--- config.mk ---
export PLATFORM = asap7
export DESIGN_NAME = seq_divider
export DESIGN_NICKNAME = d
export VERILOG_FILES = /design/src/rtl/alu_pkg.sv /design/src/rtl/div_sub_step.sv /design/src/rtl/seq_divider.sv
export SDC_FILE = /design/constraint.sdc
export NUM_CORES = 1
export LEC_CHECK = 0
export BUFFER_PORTS_ARGS = -buffer_cell BUFx2_ASAP7_75t_R
export CORE_UTILIZATION = 60
export CORNER = WC
export CTS_CLUSTER_DIAMETER = 40
export DETAILED_ROUTE_END_ITERATION = 6
export HOLD_SLACK_MARGIN = 3.0
export PLACE_DENSITY = 0.84
export SYNTH_ARGS = -nofsm -noshare
export SYNTH_HDL_FRONTEND = slang
export SYNTH_SLANG_ARGS = --single-unit
export TNS_END_PERCENT = 100
--- constraint.sdc ---
# times in ps, capacitances in fF
create_clock -name clk -period 1290 [get_ports clk]
set_clock_uncertainty 15 [all_clocks]
set_input_delay 129 -clock clk [delete_from_list [all_inputs] [get_ports clk]]
set_output_delay 129 -clock clk [all_outputs]
set_load 3 [all_outputs]
--- src/rtl/alu_pkg.sv ---
// Shared ALU definitions: flag byte layout, divider state encoding, datapath width.
package alu_pkg;

    localparam int unsigned ALU_W   = 8;

    localparam int unsigned FLAG_ZF = 0;
    localparam int unsigned FLAG_CF = 1;
    localparam int unsigned FLAG_OF = 2;
    localparam int unsigned FLAG_NF = 3;

    typedef enum logic [1:0] {
        IDLE = 2'd0,
        RUN  = 2'd1,
        DONE = 2'd2
    } div_state_e;

    // Build a flag byte in the CPU flag register layout {4'b0, NF, OF, CF, ZF}.
    function automatic logic [7:0] pack_flags(input logic nf, input logic of,
                                              input logic cf, input logic zf);
        logic [7:0] f;
        f          = '0;
        f[FLAG_NF] = nf;
        f[FLAG_OF] = of;
        f[FLAG_CF] = cf;
        f[FLAG_ZF] = zf;
        return f;
    endfunction

endpackage

--- src/rtl/div_sub_step.sv ---
// One combinational restoring-division step: shift in a dividend bit, trial-subtract.
module div_sub_step #(
    parameter int unsigned WIDTH = 8
) (
    input  logic [WIDTH-1:0] rem_i,
    input  logic             bit_i,
    input  logic [WIDTH-1:0] divisor_i,
    output logic [WIDTH-1:0] rem_o,
    output logic             q_o
);

    logic [WIDTH:0]   shifted;
    logic [WIDTH+1:0] diff;

    // Difference is kept when non-negative; either result is below the divisor, so WIDTH bits suffice.
    always_comb begin
        shifted = {rem_i, bit_i};
        diff    = {1'b0, shifted} - {2'b00, divisor_i};
        q_o     = ~diff[WIDTH+1];
        rem_o   = q_o ? diff[WIDTH-1:0] : shifted[WIDTH-1:0];
    end

endmodule

--- src/rtl/seq_divider.sv ---
// Multi-cycle restoring divider returning quotient, remainder and ALU-layout flags.
// Signed division is compiled in only when SEQ_DIVIDER_SIGNED_EN is defined;
// otherwise signed_op is ignored and every operation is unsigned.
module seq_divider
    import alu_pkg::*;
#(
    parameter int unsigned WIDTH = ALU_W,
    parameter int unsigned CNT_W = 3
) (
    input  logic             clk,
    input  logic             rst,
    input  logic             start,
    input  logic             signed_op,
    input  logic [WIDTH-1:0] dividend,
    input  logic [WIDTH-1:0] divisor,
    output logic             busy,
    output logic             done,
    output logic [WIDTH-1:0] quotient,
    output logic [WIDTH-1:0] remainder,
    output logic [7:0]       flags
);

    localparam logic [CNT_W-1:0] CNT_LAST = CNT_W'(WIDTH - 1);

    div_state_e       state_q;
    logic [CNT_W-1:0] cnt_q;
    logic [WIDTH-1:0] dvd_q;   // dividend magnitude shifting out, quotient bits shifting in
    logic [WIDTH-1:0] dvs_q;
    logic [WIDTH-1:0] rem_q;
    logic             busy_q, done_q;
    logic [WIDTH-1:0] quo_q, rmd_q;
    logic [7:0]       flags_q;
`ifdef SEQ_DIVIDER_SIGNED_EN
    logic             neg_quo_q, neg_rem_q;
`endif

    logic             signed_en, dvd_neg, dvs_neg, div_zero, sgn_ovf;
    logic [WIDTH-1:0] dvd_mag, dvs_mag;
    logic [WIDTH-1:0] step_rem, quo_next, fin_quo, fin_rem;
    logic             step_q;

    div_sub_step #(.WIDTH(WIDTH)) u_step (
        .rem_i     (rem_q),
        .bit_i     (dvd_q[WIDTH-1]),
        .divisor_i (dvs_q),
        .rem_o     (step_rem),
        .q_o       (step_q)
    );

    // Operand classification at accept time and sign correction of the final step.
    always_comb begin
`ifdef SEQ_DIVIDER_SIGNED_EN
        signed_en = signed_op;
`else
        signed_en = 1'b0;
`endif
        dvd_neg  = signed_en & dividend[WIDTH-1];
        dvs_neg  = signed_en & divisor[WIDTH-1];
        // 0x80 negates to itself, which read as unsigned is the correct magnitude 128.
        dvd_mag  = dvd_neg ? (~dividend + 1'b1) : dividend;
        dvs_mag  = dvs_neg ? (~divisor + 1'b1) : divisor;
        div_zero = (divisor == '0);
        sgn_ovf  = signed_en && (dividend == {1'b1, {(WIDTH-1){1'b0}}}) && (divisor == '1);
        quo_next = {dvd_q[WIDTH-2:0], step_q};
`ifdef SEQ_DIVIDER_SIGNED_EN
        fin_quo  = neg_quo_q ? (~quo_next + 1'b1) : quo_next;
        fin_rem  = neg_rem_q ? (~step_rem + 1'b1) : step_rem;
`else
        fin_quo  = quo_next;
        fin_rem  = step_rem;
`endif
    end

    // Control FSM with registered datapath and outputs.
    always_ff @(posedge clk or posedge rst) begin
        if (rst) begin
            state_q   <= IDLE;
            cnt_q     <= '0;
            dvd_q     <= '0;
            dvs_q     <= '0;
            rem_q     <= '0;
            busy_q    <= 1'b0;
            done_q    <= 1'b0;
            quo_q     <= '0;
            rmd_q     <= '0;
            flags_q   <= '0;
`ifdef SEQ_DIVIDER_SIGNED_EN
            neg_quo_q <= 1'b0;
            neg_rem_q <= 1'b0;
`endif
        end else begin
            done_q <= 1'b0;
            case (state_q)
                IDLE, DONE: begin
                    if (start) begin
                        if (div_zero) begin
                            quo_q   <= '1;
                            rmd_q   <= dividend;
                            flags_q <= pack_flags(1'b0, 1'b0, 1'b1, 1'b0);
                            done_q  <= 1'b1;
                            state_q <= DONE;
                        end else if (sgn_ovf) begin
                            quo_q   <= {1'b1, {(WIDTH-1){1'b0}}};
                            rmd_q   <= '0;
                            flags_q <= pack_flags(1'b0, 1'b1, 1'b0, 1'b0);
                            done_q  <= 1'b1;
                            state_q <= DONE;
                        end else begin
                            dvd_q     <= dvd_mag;
                            dvs_q     <= dvs_mag;
                            rem_q     <= '0;
                            cnt_q     <= '0;
                            busy_q    <= 1'b1;
`ifdef SEQ_DIVIDER_SIGNED_EN
                            neg_quo_q <= dvd_neg ^ dvs_neg;
                            neg_rem_q <= dvd_neg;
`endif
                            state_q   <= RUN;
                        end
                    end else begin
                        state_q <= IDLE;
                    end
                end
                RUN: begin
                    rem_q <= step_rem;
                    dvd_q <= quo_next;
                    cnt_q <= cnt_q + 1'b1;
                    if (cnt_q == CNT_LAST) begin
                        quo_q   <= fin_quo;
                        rmd_q   <= fin_rem;
                        flags_q <= pack_flags(fin_quo[WIDTH-1], 1'b0, 1'b0, fin_quo == '0);
                        busy_q  <= 1'b0;
                        done_q  <= 1'b1;
                        state_q <= DONE;
                    end
                end
                default: state_q <= IDLE;
            endcase
        end
    end

    assign busy      = busy_q;
    assign done      = done_q;
    assign quotient  = quo_q;
    assign remainder = rmd_q;
    assign flags     = flags_q;

endmodule
* Yosys cells after proc, flatten, opt, wreduce, memory -nomap -nowiden
Index checks and enable logic that the tools add are counted.
** Word-level totals
- Register bits :: 55
- Word-level logic and storage cells :: 64
- Output and inout bits :: 26
- Bits of input ports :: 20
** Cells by class
- $add $sub $neg :: 2
- Reductions and logical operators :: 9
- Bitwise logic cells :: 2
- Muxes and demuxes :: 34
- Equality and inequality tests :: 7
** Operators by type and width (number)
- $mux W8 :: 14
- $pmux W8 S2 :: 5
- $logic_not A8 Y1 :: 2
- $sub A9 B8 Y10 :: 1
- $ne A2 B2 Y1 const B :: 4
- $reduce_and A4 Y1 :: 2
- $mux W1 :: 6
- $mux W2 :: 3
- $mux W3 :: 2
- $pmux W3 S2 :: 1
- $reduce_and A3 Y1 :: 2
- $pmux W1 S2 :: 2
- $pmux W2 S2 :: 1
- $add A3 B1 Y3 const B :: 1
- $eq A3 B3 Y1 const B :: 1
- $eq A2 B1 Y1 const B :: 1
- $eq A2 B2 Y1 const B :: 1
- $logic_not A2 Y1 :: 1
- $not A1 Y1 :: 2
- $reduce_bool A2 Y1 :: 1
- $reduce_or A2 Y1 :: 1

* Logic depth before layout (Yosys ltp)
Gate-level depths: netlist (run 1).
- Depth in word-level cells :: 5
- Gate-level depth with buffers :: 9
- Depth with buffers taken out :: 9

* Modules after synthesis
A second synthesis (run 1) with hierarchy kept.
** Unflattened totals
- Cells, all modules :: 328
- Area, all modules :: 44.527 um^2
** Modules (own cells, without submodules)
- seq_divider :: area each 35.050 um^2, instances 1, seq. area each 18.954 um^2, cells an instance 245
- div_sub_step :: area each 9.477 um^2, instances 1, seq. area each 0.000 um^2, cells an instance 83

* Worst setup path before layout (run 1)
OpenSTA, ideal clock, no wires.
- Kind :: input-to-reg
- Start point :: input port divisor[7]
- End point :: register rmd_q[0], in the netlist remainder[0]
- Setup slack :: 710.9 ps
- Cell stages on the path :: 8
- Path buffers :: 1
- Required time :: 1264.4 ps
- Arrival time :: 553.5 ps
- Library setup time :: 10.6 ps
- Cell sequence :: OR4x1 -> OR5x1 -> OR3x1 -> AND2x4 -> AO21x1 -> OR4x1 -> OA211x2 -> BUFx6f
** On the way
- Cells in the longest elaborated chain, start to end :: 3
** Ends and longest elaborated chain
- start: declaration :: RTL line seq_divider.sv:15 : input logic [WIDTH-1:0] divisor,
- $logic_not A8 Y1 :: RTL line seq_divider.sv:62 : div_zero = (divisor == '0);
- $ne A2 B2 Y1 (no source line)
- $reduce_and A4 Y1 (no source line)
- end signal: assignment :: RTL line seq_divider.sv:98 : rmd_q <= dividend;
- end signal: assignment :: RTL line seq_divider.sv:130 : rmd_q <= fin_rem;
- end: declaration :: RTL line seq_divider.sv:31 : logic [WIDTH-1:0] quo_q, rmd_q;
Every way passes these cells.
A chain may end at the register's enable or synchronous reset.

* Worst setup path after layout (run 1)
- Start point :: input port divisor[6]
- End point :: register rmd_q[0], in the netlist remainder[0]
The elaborated chain is that of the path after synthesis.

==> out/metrics.yaml, run 1 <==
detailed_routing:
  wl_m2_um: 272
  dr_wl_m3_um: 362
  drt_iter0_markers: 98
  drt_first_pass_iters: 3
  ant_nets: 0
  wl_m4_um: 71
  wl_um: 730
  via_count: 2880
  drc: 0
  wl_per_cell_um: 1.71
  vias_per_cell: 6.74
cells_and_area:
  area_growth_pct: 14.5
  drive_gt1_share_pct: 30.8
  finalNetCount: 387
  finalInstanceArea_um2: 47.9
  fillCellCount: 367
  antennaDiodeCount: 0
  final_util_pct: 71.1
global_routing:
  grt_usage_pct: 8.60
  grt_max_degree: 36
  grt_pass1_wl_um: 1210
  grt_remaining_overflow: 0
  grt_pass1_vias: 2670
  busiest_layer: "M2"
  grtUsagem3_pct: 16.8
  grtUsagem2_pct: 20.4
  use_m4_pct: 2.49
cts:
  ctsLongestPathBuffers: 2
  hold_buffers: 0
  postCtsSetupBuffers: 0
  clk_latency_ps: 85
  cts_resized: 0
  cts.sink_count: 50
  htree_levels: 2
  clockRootBuffer: "BUFx2"
  cts_made_buffers: 5
  clk_pin_slew_worst_paths_ps: 69
  cts_tree: "built"
place:
  place_area_um2: 47.3
  dp_hpwl_um: 564
  routabilityCongestion: 0.555
  port_buffers: 39
setup_path:
  worstSetupPathType: "in -> reg"
  cp.depth: 8
  crit_family: "simple AND/OR/NAND/NOR gates"
  ff2ff_path_depth: 7
  arrival_ps: 636
  required_ps: 1331
  path_cells: "BUFx2, OR4x1, OR5x1, OR3x1, AND2x4, INVx1, OA22x2, OA211x2"
  cp_slowest_cell: "INVx1"
  path_max_fanout: 24
  start_kind: "input port"
  cp-end-kind: "flop"
  slowest_delay_ps: 91
  worstPathBufferInverterCount: 2
logic_synthesis:
  synth_comb_area_leader: "compound AO/OA/AOI/OAI gates"
  synth_seq_cells: 50
  synth_compound_area_share_pct: 25.6
  syn_area_um2: 41.8
  synthXorXnorAreaFrac_pct: 4.60
  async_flop_share_pct: 100
  synth_cells: 286
  yosys_warnings: 1
  yosys.area_share.simple_pct: 15.4
  synth_ff_type: "DFFASRHQNx1"
  avgSynthCellArea_um2: 0.146
  ys_seq_area_share_pct: 45.3
  synth_cell_type_count: 38
  synth_fa_ha_area_share_pct: 0.802
sta:
  timing.final.crit_period_ps: 595
  drv_slew: 0
  rsz0062_at_grt: "no"
  tightest_slew_ps: 255
  max_clock_freq_mhz: 1680
  fin_crit_sh_pct: 46.1
  setup-tns-final_ps: 0
  hold_viol_final: 0
  setup_viol_count_final: 0
  slew_headroom_pct: 20.3
power:
  total_power_mw: 0.224
  irDropWorstVdd_mv: 1.32
  leakagePower_nw: 407
  powerDensity_nw_per_um2: 4680
flow_run:
  max_cap_violations: 0
min_path:
  holdCritPathClass: "in -> async"
die:
  die_h_um: 10.3
  dieArea_um2: 107
  ios: 46
  core_area_um2: 67.4
  rows: 30
  initial_utilization_pct: 62.1
  dieWidth_um: 10.3
run_status:
  status: "complete, no violations"
==> path summary, 6_finish.rpt <==
kind | start | to | slack [ps]
worst max-delay path | divisor[6] | remainder[0] | 695
worst min-delay path | rst | done | 32
worst max register to register | dvs_q[4] | remainder[4] | 754
worst min register to register | flags[3] | flags[3] | 65
max in group asynchronous | rst | dvs_q[6] | 1039
min in group clk | divisor[4] | dvs_q[4] | 53
==> cell usage in the layout (no fill, tap or decap), types with 5 or more instances in the layout <==
cell type / count
INVx1: 39
NAND2x1: 19
XNOR2x2: 10
OR3x1: 12
AOI21x1: 18
OAI21x1: 6
OR2x2: 5
AND3x1: 12
TIELOx1: 5
OA211x2: 10
OA22x2: 5
DFFASRHQNx1: 50
OA21x2: 17
AND2x2: 8
TIEHIx1: 50
AO21x1: 13
BUFx2: 48
==> through the flow <==
step           setup WS, ps  std cells  hold WS, ps
2_1_floorplan           711        339         64.1
3_3_place_gp            610        419         67.1
3_5_place_dp            609        419         68.5
4_1_cts                 703        427         34.4
5_1_grt                 691        427         30.2
6_report                695        427         31.6
==> where the power goes <==
group	leakage, nW	internal, mW	switching (mW)
Clock	7.66	0.00457	0.0108
Combinational	273	0.0671	0.0628
Sequential	127	0.0609	0.0175
Total	407	0.133	0.0911
==> worst register-to-register path, delay by kind of cell, from the launching register on <==
family                    cells  stage delay [ps]
AOI/OAI and AO/OA             4              206
and+or+nand+nor               2               95
DFF                           1              123
xor gates and xnor gates      1               71
==> metal layers <==
layer,up-vias,share of wire (%)
M1,1073,-
M2,1601,37
M3,180,50
M4,26,9.7
M5,0,3.3
M6,0,0
M7,-,0
==> cells in the mapped netlist (3+ instances only) <==
cell type / n / area (um2)
AND2x2: 8 / 0.700
AND3x1: 12 / 1.05
AND4x1: 3 / 0.306
AO21x1: 13 / 1.14
AO22x1: 3 / 0.394
AO32x1: 4 / 0.467
AOI21x1: 18 / 2.10
AOI22x1: 3 / 0.437
BUFx2: 20 / 1.46
DFFASRHQNx1: 50 / 19.0
INVx1: 40 / 1.75
NAND2x1: 19 / 1.66
NOR2x1: 4 / 0.350
OA211x2: 10 / 1.17
OA21x2: 17 / 1.74
OA22x2: 5 / 0.729
OAI21x1: 6 / 0.700
OR2x2: 5 / 0.437
OR3x1: 12 / 1.05
OR4x1: 3 / 0.306
XNOR2x2: 10 / 1.60
==> state kept, by name, indices dropped and copies added, names as in the netlist <==
register / count
rem_q: 8
flags: 3
dvd_q: 8
done: 1
dvs_q: 8
quotient: 8
busy: 1
remainder: 8
state_q: 2
cnt_q: 3
==> area by class of cell <==
class | instances | area, um2 | share of cell area, %
multi-input combinational | 173 | 19.4 | 40.6
sequential | 50 | 19.0 | 39.6
timing repair buffer | 41 | 2.99 | 6.24
tie | 55 | 2.41 | 5.03
inverter | 40 | 1.76 | 3.69
tap | 60 | 1.75 | 3.66
clock buffer | 7 | 0.510 | 1.07
clock inverter | 1 | 0.0729 | 0.152
==> cell families after synthesis <==
| logic type | count (synthesis) |
|---|---|
| and+or+nand+nor | 70 |
| other | 2 |
| adders and majority gates | 2 |
| AOI/OAI and AO/OA | 89 |
| DFF | 50 |
| buffers and inverters | 61 |
| xor gates and xnor gates | 12 |
Power figures use the tool's default switching activity.
==> run 2: changes to the inputs <==
--- a/config.mk
+++ b/config.mk
@@ -6,12 +6,12 @@
 export NUM_CORES = 1
 export LEC_CHECK = 0
 export BUFFER_PORTS_ARGS = -buffer_cell BUFx2_ASAP7_75t_R
-export CORE_UTILIZATION = 60
+export CORE_UTILIZATION = 52
 export CORNER = WC
 export CTS_CLUSTER_DIAMETER = 40
 export DETAILED_ROUTE_END_ITERATION = 6
 export HOLD_SLACK_MARGIN = 3.0
-export PLACE_DENSITY = 0.84
+export PLACE_DENSITY = 0.78
 export SYNTH_ARGS = -nofsm -noshare
 export SYNTH_HDL_FRONTEND = slang
 export SYNTH_SLANG_ARGS = --single-unit
==> constraint.sdc (replaced) <==
# times in ps, capacitances in fF
create_clock -name clk -period 540 [get_ports clk]
set_clock_uncertainty 15 [all_clocks]
set_input_delay 54 -clock clk [delete_from_list [all_inputs] [get_ports clk]]
set_output_delay 54 -clock clk [all_outputs]
set_load 3 [all_outputs]
==> run 2 against run 1 <==
  * Final cell count rose by 11%
  * Routed wire length up 10%
  * Hold slack got worse by 22 ps
  * Sequential share of layout area is 2.7 points lower
  * Clock power grew to 2.8 times the previous value
  * Design area is 7.3% higher
  * Global-route usage down 0.41 points
  * Die area grew 12%
  * Via count up 6.6%
  * Largest power group unchanged
  * Highest routed layer unchanged
==> out/metrics.yaml, run 2 (synthesis results as in run 1) <==
min_path:
  holdCritPathClass: "in -> reg"  # was in -> async
  hold_depth: 3
  worstHoldEndpoint: "dvs_q[3]"
  min_from: "start"
cts:
  clk_latency_ps: 88  # was 85 ps
  clockRootBuffer: "BUFx2"  # unchanged
  clk_pin_slew_worst_paths_ps: 74  # was 69 ps
  cts_made_buffers: 5  # unchanged
  cts_tree: "built"  # unchanged
  htree_levels: 2  # unchanged
  ctsLongestPathBuffers: 2  # unchanged
  cts.sink_count: 50  # unchanged
sta:
  setup_viol_count_final: 0  # unchanged
  hold_viol_final: 0  # unchanged
  hold_ws_ps: 9.16  # was 31.6 ps
  tightest_slew_ps: 223  # was 255 ps
  setup-tns-final_ps: 0  # unchanged
  timing.final.crit_period_ps: 524
  max_clock_freq_mhz: 1910
  fin_crit_sh_pct: 97.1
  slew_headroom_pct: 30.4  # was 20.3%
  worst_slack_ps: 15.5  # was 695 ps
  drv_slew: 0  # unchanged
  rsz0062_at_grt: "no"  # unchanged
detailed_routing:
  wl_per_cell_um: 1.71  # about the same
  drc: 0  # unchanged
  drt_iter0_markers: 110  # was 98
  wl_um: 806  # was 730 um
  via_count: 3069  # was 2880
  ant_nets: 0  # unchanged
  vias_per_cell: 6.50  # was 6.74
  drt_first_pass_iters: 3  # unchanged
power:
  leakagePower_nw: 458  # was 407 nW
  total_power_mw: 0.555  # was 0.224 mW
  combPwrFrac_pct: 58.9  # was 58.1%
  p_sw_mw: 0.226  # was 0.0911 mW
  p_int_mw: 0.329  # was 0.133 mW
  p_sw_share_pct: 40.7  # was 40.6%
  pwr-share-seq_pct: 33.3  # was 35.1%
  irDropWorstVdd_mv: 3.08  # was 1.32 mV
  powerDensity_nw_per_um2: 10800  # was 4680 nW/um2
  clock_power_share_pct: 7.8  # was 6.9%
die:
  core_area_um2: 77.0  # was 67.4 um2
  dieArea_um2: 120  # was 107 um2
  rows: 32  # was 30
  initial_utilization_pct: 54.3  # was 62.1%
  ios: 46  # unchanged
  dieWidth_um: 11.0  # was 10.3 um
  die_h_um: 11.0  # was 10.3 um
setup_path:
  path_max_fanout: 9  # was 24
  ff2ff_path_depth: 7  # unchanged
  cp-end-kind: "flop"  # unchanged
  start_kind: "flop"  # was input port
  required_ps: 588  # was 1331 ps
  worstSetupPathType: "reg -> reg"  # was in -> reg
  r2r_slack_ps: 16  # was 754 ps
  arrival_ps: 573  # was 636 ps
  r2r_start: "rem_q[3]"  # was dvs_q[4]
  r2r_end: "remainder[4]"  # unchanged
place:
  place_area_um2: 48.5  # was 47.3 um2
  routabilityCongestion: 0.554  # was 0.555
  port_buffers: 39  # unchanged
  dp_hpwl_um: 607  # was 564 um
  dp_cells: 437  # was 419
  dpl_worst_slack_ps: 19.4  # was 609 ps
cells_and_area:
  seqCellArea_um2: 19.0  # unchanged
  area_growth_pct: 22.8  # was 14.5%
  finalNetCount: 428  # was 387
  mostFrequentLayoutCells: "BUFx2 (84), DFFASRHQNx1 (50), TIEHIx1 (50)"  # was DFFASRHQNx1 (50), TIEHIx1 (50), BUFx2 (48)
  antennaDiodeCount: 0  # unchanged
  fillCellCount: 413  # was 367
  layout.cells.non_filler: 472  # was 427
  final_common_cell: "BUFx2"
  final_util_pct: 66.7  # was 71.1%
  drive_gt1_share_pct: 37.7  # was 30.8%
  finalInstanceArea_um2: 51.4  # was 47.9 um2
  multi_input_area_um2: 19.4  # unchanged
global_routing:
  grt_remaining_overflow: 0  # unchanged
  grt_max_degree: 35  # was 36
  grt_usage_pct: 8.18  # was 8.60%
  grt_pass1_vias: 2890  # was 2670
  grt_pass1_wl_um: 1300  # was 1210 um
flow_run:
  max_cap_violations: 0  # unchanged
run_status:
  status: "complete, no violations"  # unchanged
## run 2: metal layers
layer  vias up  track usage, %  routed length (um)
M1        1155               -                   -
M2        1700            18.2                 294
M3         186            17.0                 414
M4          28            2.23                  70
M5           0            2.38                  27
M6           0               0                   0
M7           -               0                   0
## run 2: worst max-delay path, cell delays in order, from the launching register on
cell         delay, ps
DFFASRHQNx1        120
XNOR2x2             67
AND2x2              33
OA31x2              48
OA21x2              55
NOR2x1              61
OA211x2             65
OA22x2              35
## run 2: cell type report
type / count / share of cell area, %
inverter: 40 / 3.43
tap: 64 / 3.63
timing repair buffer: 82 / 11.7
clock buffer: 6 / 1.05
tie: 55 / 4.68
sequential: 50 / 36.9
clock inverter: 2 / 0.766
multi-input combinational: 173 / 37.8
## run 2: timing repair
item                                   in CTS  in global routing
hold buffers                               26                  1
endpoints found under the hold margin      53                  1
setup buffers                               0                  0
resized for setup                           0                  0
## run 2: worst max path at each step
| stage | startpoint | endpoint | slack [ps] |
|---|---|---|---|
| after detailed placement | divisor[7] | quotient[5] | 19 |
| after global placement | divisor[7] | quotient[5] | 22 |
| after CTS | rem_q[3] | remainder[4] | 18 |
| after global routing | rem_q[2] | remainder[1] | 5 |
| after floorplan | rem_q[1] | remainder[0] | 8 |
| final | rem_q[3] | remainder[4] | 16 |
## run 2: power groups by stage
stage / registers, mW / clock network [mW] / logic, mW
floorplan: 0.183 / 0 / 0.281
global placement: 0.187 / 0 / 0.318
detailed placement: 0.188 / 0 / 0.322
CTS: 0.185 / 0.0438 / 0.326
global route: 0.188 / 0.0454 / 0.341
finish: 0.185 / 0.0432 / 0.327
==> run 3: changes to the inputs <==
==> constraint.sdc (replaced) <==
# times in ps, capacitances in fF
create_clock -name clk -period 439 [get_ports clk]
set_clock_uncertainty 15 [all_clocks]
set_input_delay 43.9 -clock clk [delete_from_list [all_inputs] [get_ports clk]]
set_output_delay 43.9 -clock clk [all_outputs]
set_load 3 [all_outputs]
==> run 3 against run 2 <==
  * The run now ends with negative setup slack unresolved
  * Design area is 7.8% higher
  * Hold slack better by 1.0 ps
  * Combinational power is 50% higher
  * Critical path depth is 1 higher
  * Global-route usage is 0.94 points higher
  * Power is 37% higher
  * Via count is 9.3% higher
  * Maximum frequency is 9.6% higher
  * Sequential share of layout area is 2.7 points lower
  * Clock power is 24% higher
  * Sequential power is 18% higher
  * First-iteration DRC count is 13% higher
  * Critical endpoint is now remainder[5]
==> out/metrics.yaml, run 3 (synthesis results as in run 1) <==
detailed_routing:
  ant_nets: 0  # unchanged
  drt_iter0_markers: 124  # was 110
  vias_per_cell: 6.45  # was 6.50
  wl_um: 875  # was 806 um
  drc: 0  # unchanged
  wl_per_cell_um: 1.68  # was 1.71 um
  via_count: 3355  # was 3069
  drt_first_pass_iters: 3  # unchanged
cells_and_area:
  antennaDiodeCount: 0  # unchanged
  final_util_pct: 72.0  # was 66.7%
  area_growth_pct: 32.5  # was 22.8%
  mostFrequentLayoutCells: "BUFx2 (116), DFFASRHQNx1 (50), TIEHIx1 (50)"  # was BUFx2 (84), DFFASRHQNx1 (50), TIEHIx1 (50)
  final_common_cell: "BUFx2"  # unchanged
  drive_gt1_share_pct: 44.7  # was 37.7%
  finalNetCount: 476  # was 428
  layout.cells.non_filler: 520  # was 472
  finalInstanceArea_um2: 55.4  # was 51.4 um2
cts:
  cts_tree: "built"  # unchanged
  cts_made_buffers: 5  # unchanged
  clk_latency_ps: 88  # about the same
  ctsLongestPathBuffers: 2  # unchanged
  clk_pin_slew_worst_paths_ps: 75  # was 74 ps
  cts.sink_count: 50  # unchanged
  clockRootBuffer: "BUFx2"  # unchanged
  htree_levels: 2  # unchanged
sta:
  hold_ws_ps: 10.2  # was 9.16 ps
  drv_slew: 0  # unchanged
  rsz0062_at_grt: "yes"  # was no
  tightest_slew_ps: 158  # was 223 ps
  hold_viol_final: 0  # unchanged
  worst_slack_ps: -39.5  # was 15.5 ps
  setup_viol_count_final: 17  # was 0
  timing.final.crit_period_ps: 479  # was 524 ps
  slew_headroom_pct: 50.7  # was 30.4%
  setup-tns-final_ps: -397  # was 0 ps
  max_clock_freq_mhz: 2090  # was 1910 MHz
  fin_crit_sh_pct: 109  # was 97.1%
power:
  total_power_mw: 0.762  # was 0.555 mW
  leakagePower_nw: 531  # was 458 nW
  irDropWorstVdd_mv: 3.75  # was 3.08 mV
  powerDensity_nw_per_um2: 13800  # was 10800 nW/um2
die:
  initial_utilization_pct: 54.3  # unchanged
  dieWidth_um: 11.0  # unchanged
  rows: 32  # unchanged
  dieArea_um2: 120  # unchanged
  core_area_um2: 77.0  # unchanged
  ios: 46  # unchanged
  die_h_um: 11.0  # unchanged
setup_path:
  r2r_end: "remainder[5]"  # was remainder[4]
  start_kind: "flop"  # unchanged
  cp-end-kind: "flop"  # unchanged
  arrival_ps: 522  # was 573 ps
  worstSetupPathType: "reg -> reg"  # unchanged
  path_max_fanout: 3  # was 9
  r2r_start: "rem_q[3]"  # unchanged
  r2r_slack_ps: -40  # was 16 ps
  ff2ff_path_depth: 8  # was 7
  required_ps: 482  # was 588 ps
place:
  dp_cells: 480  # was 437
  routabilityCongestion: 0.575  # was 0.554
  dp_hpwl_um: 652  # was 607 um
  place_area_um2: 51.9  # was 48.5 um2
  dpl_worst_slack_ps: -34.1  # was 19.4 ps
  port_buffers: 39  # unchanged
min_path:
  hold_depth: 4  # was 3
  holdCritPathClass: "in -> reg"  # unchanged
  worstHoldEndpoint: "dvs_q[1]"  # was dvs_q[3]
  min_from: "divisor[1]"  # was start
global_routing:
  grt_pass1_vias: 3006  # was 2890
  grt_remaining_overflow: 0  # unchanged
  grt_usage_pct: 9.12  # was 8.18%
  grt_max_degree: 30  # was 35
  grt_pass1_wl_um: 1440  # was 1300 um
run_status:
  status: "complete, but fails checks"  # was complete, no violations
  violations: "negative setup slack"
flow_run:
  max_cap_violations: 0  # unchanged
[run 3: changes by cell type in the layout (fill, tap and decap cells not counted), moves of 2 or more]
cell | previous run | this run
INVx5 | 0 | 2
BUFx6f | 0 | 3
BUFx3 | 3 | 12
AND2x2 | 8 | 6
AND2x4 | 1 | 3
INVx1 | 39 | 37
INVx2 | 1 | 3
BUFx2 | 84 | 116
[run 3: critical path: stages (launching register included)]
cell,delay [ps]
DFFASRHQNx1,113
XNOR2x2,65
AND2x4,29
OA31x2,47
BUFx6f,30
OA21x2,35
OR3x1,44
OA22x2,48
AOI22x1,21
[run 3: worst max path at each step]
stage / start / endpoint / slack (ps) / cells after the start
2_1_floorplan: rem_q[2] / rem_q[0] / -63 / 9
3_3_place_gp: divisor[7] / remainder[0] / -31 / 8
3_5_place_dp: divisor[7] / remainder[0] / -34 / 8
4_1_cts: rem_q[3] / remainder[5] / -40 / 8
5_1_grt: dvs_q[0] / remainder[6] / -46 / 9
6_report: rem_q[3] / remainder[5] / -40 / 8
[run 3: per-layer routing]
| metal | part of all wire (%) | global-route usage, % | wire length, um | up-vias |
|---|---|---|---|---|
| M2 | 36 | 21.5 | 314 | 1826 |
| M1 | - | - | - | 1257 |
| M4 | 11 | 2.09 | 95 | 32 |
| M3 | 50 | 18.3 | 438 | 240 |
| M5 | 3.1 | 2.48 | 27 | 0 |
| M7 | 0 | 0 | 0 | - |
| M6 | 0 | 0 | 0 | 0 |
[run 3: report_power, final]
| part | internal (mW) | switching [mW] |
|---|---|---|
| registers | 0.179 | 0.0399 |
| clock network | 0.0180 | 0.0355 |
| logic | 0.263 | 0.226 |
[run 3: layout make-up]
class	count	area, um2
repair buffers	127	9.70
inverters	40	1.79
flip-flops and latches	50	19.0
tie cells	55	2.41
clock inverters	2	0.204
multi-input cells	176	19.9
well taps	64	1.87
fillers	397	21.6
clock buffers	6	0.539
[run 3: what timing repair did]
item,in CTS,in global routing
resized for setup,8,2
endpoints found under the hold margin,45,0
endpoints found under the setup margin,19,19
hold buffers,25,0
pin swaps,17,9
gates cloned,3,0
setup buffers,4,0
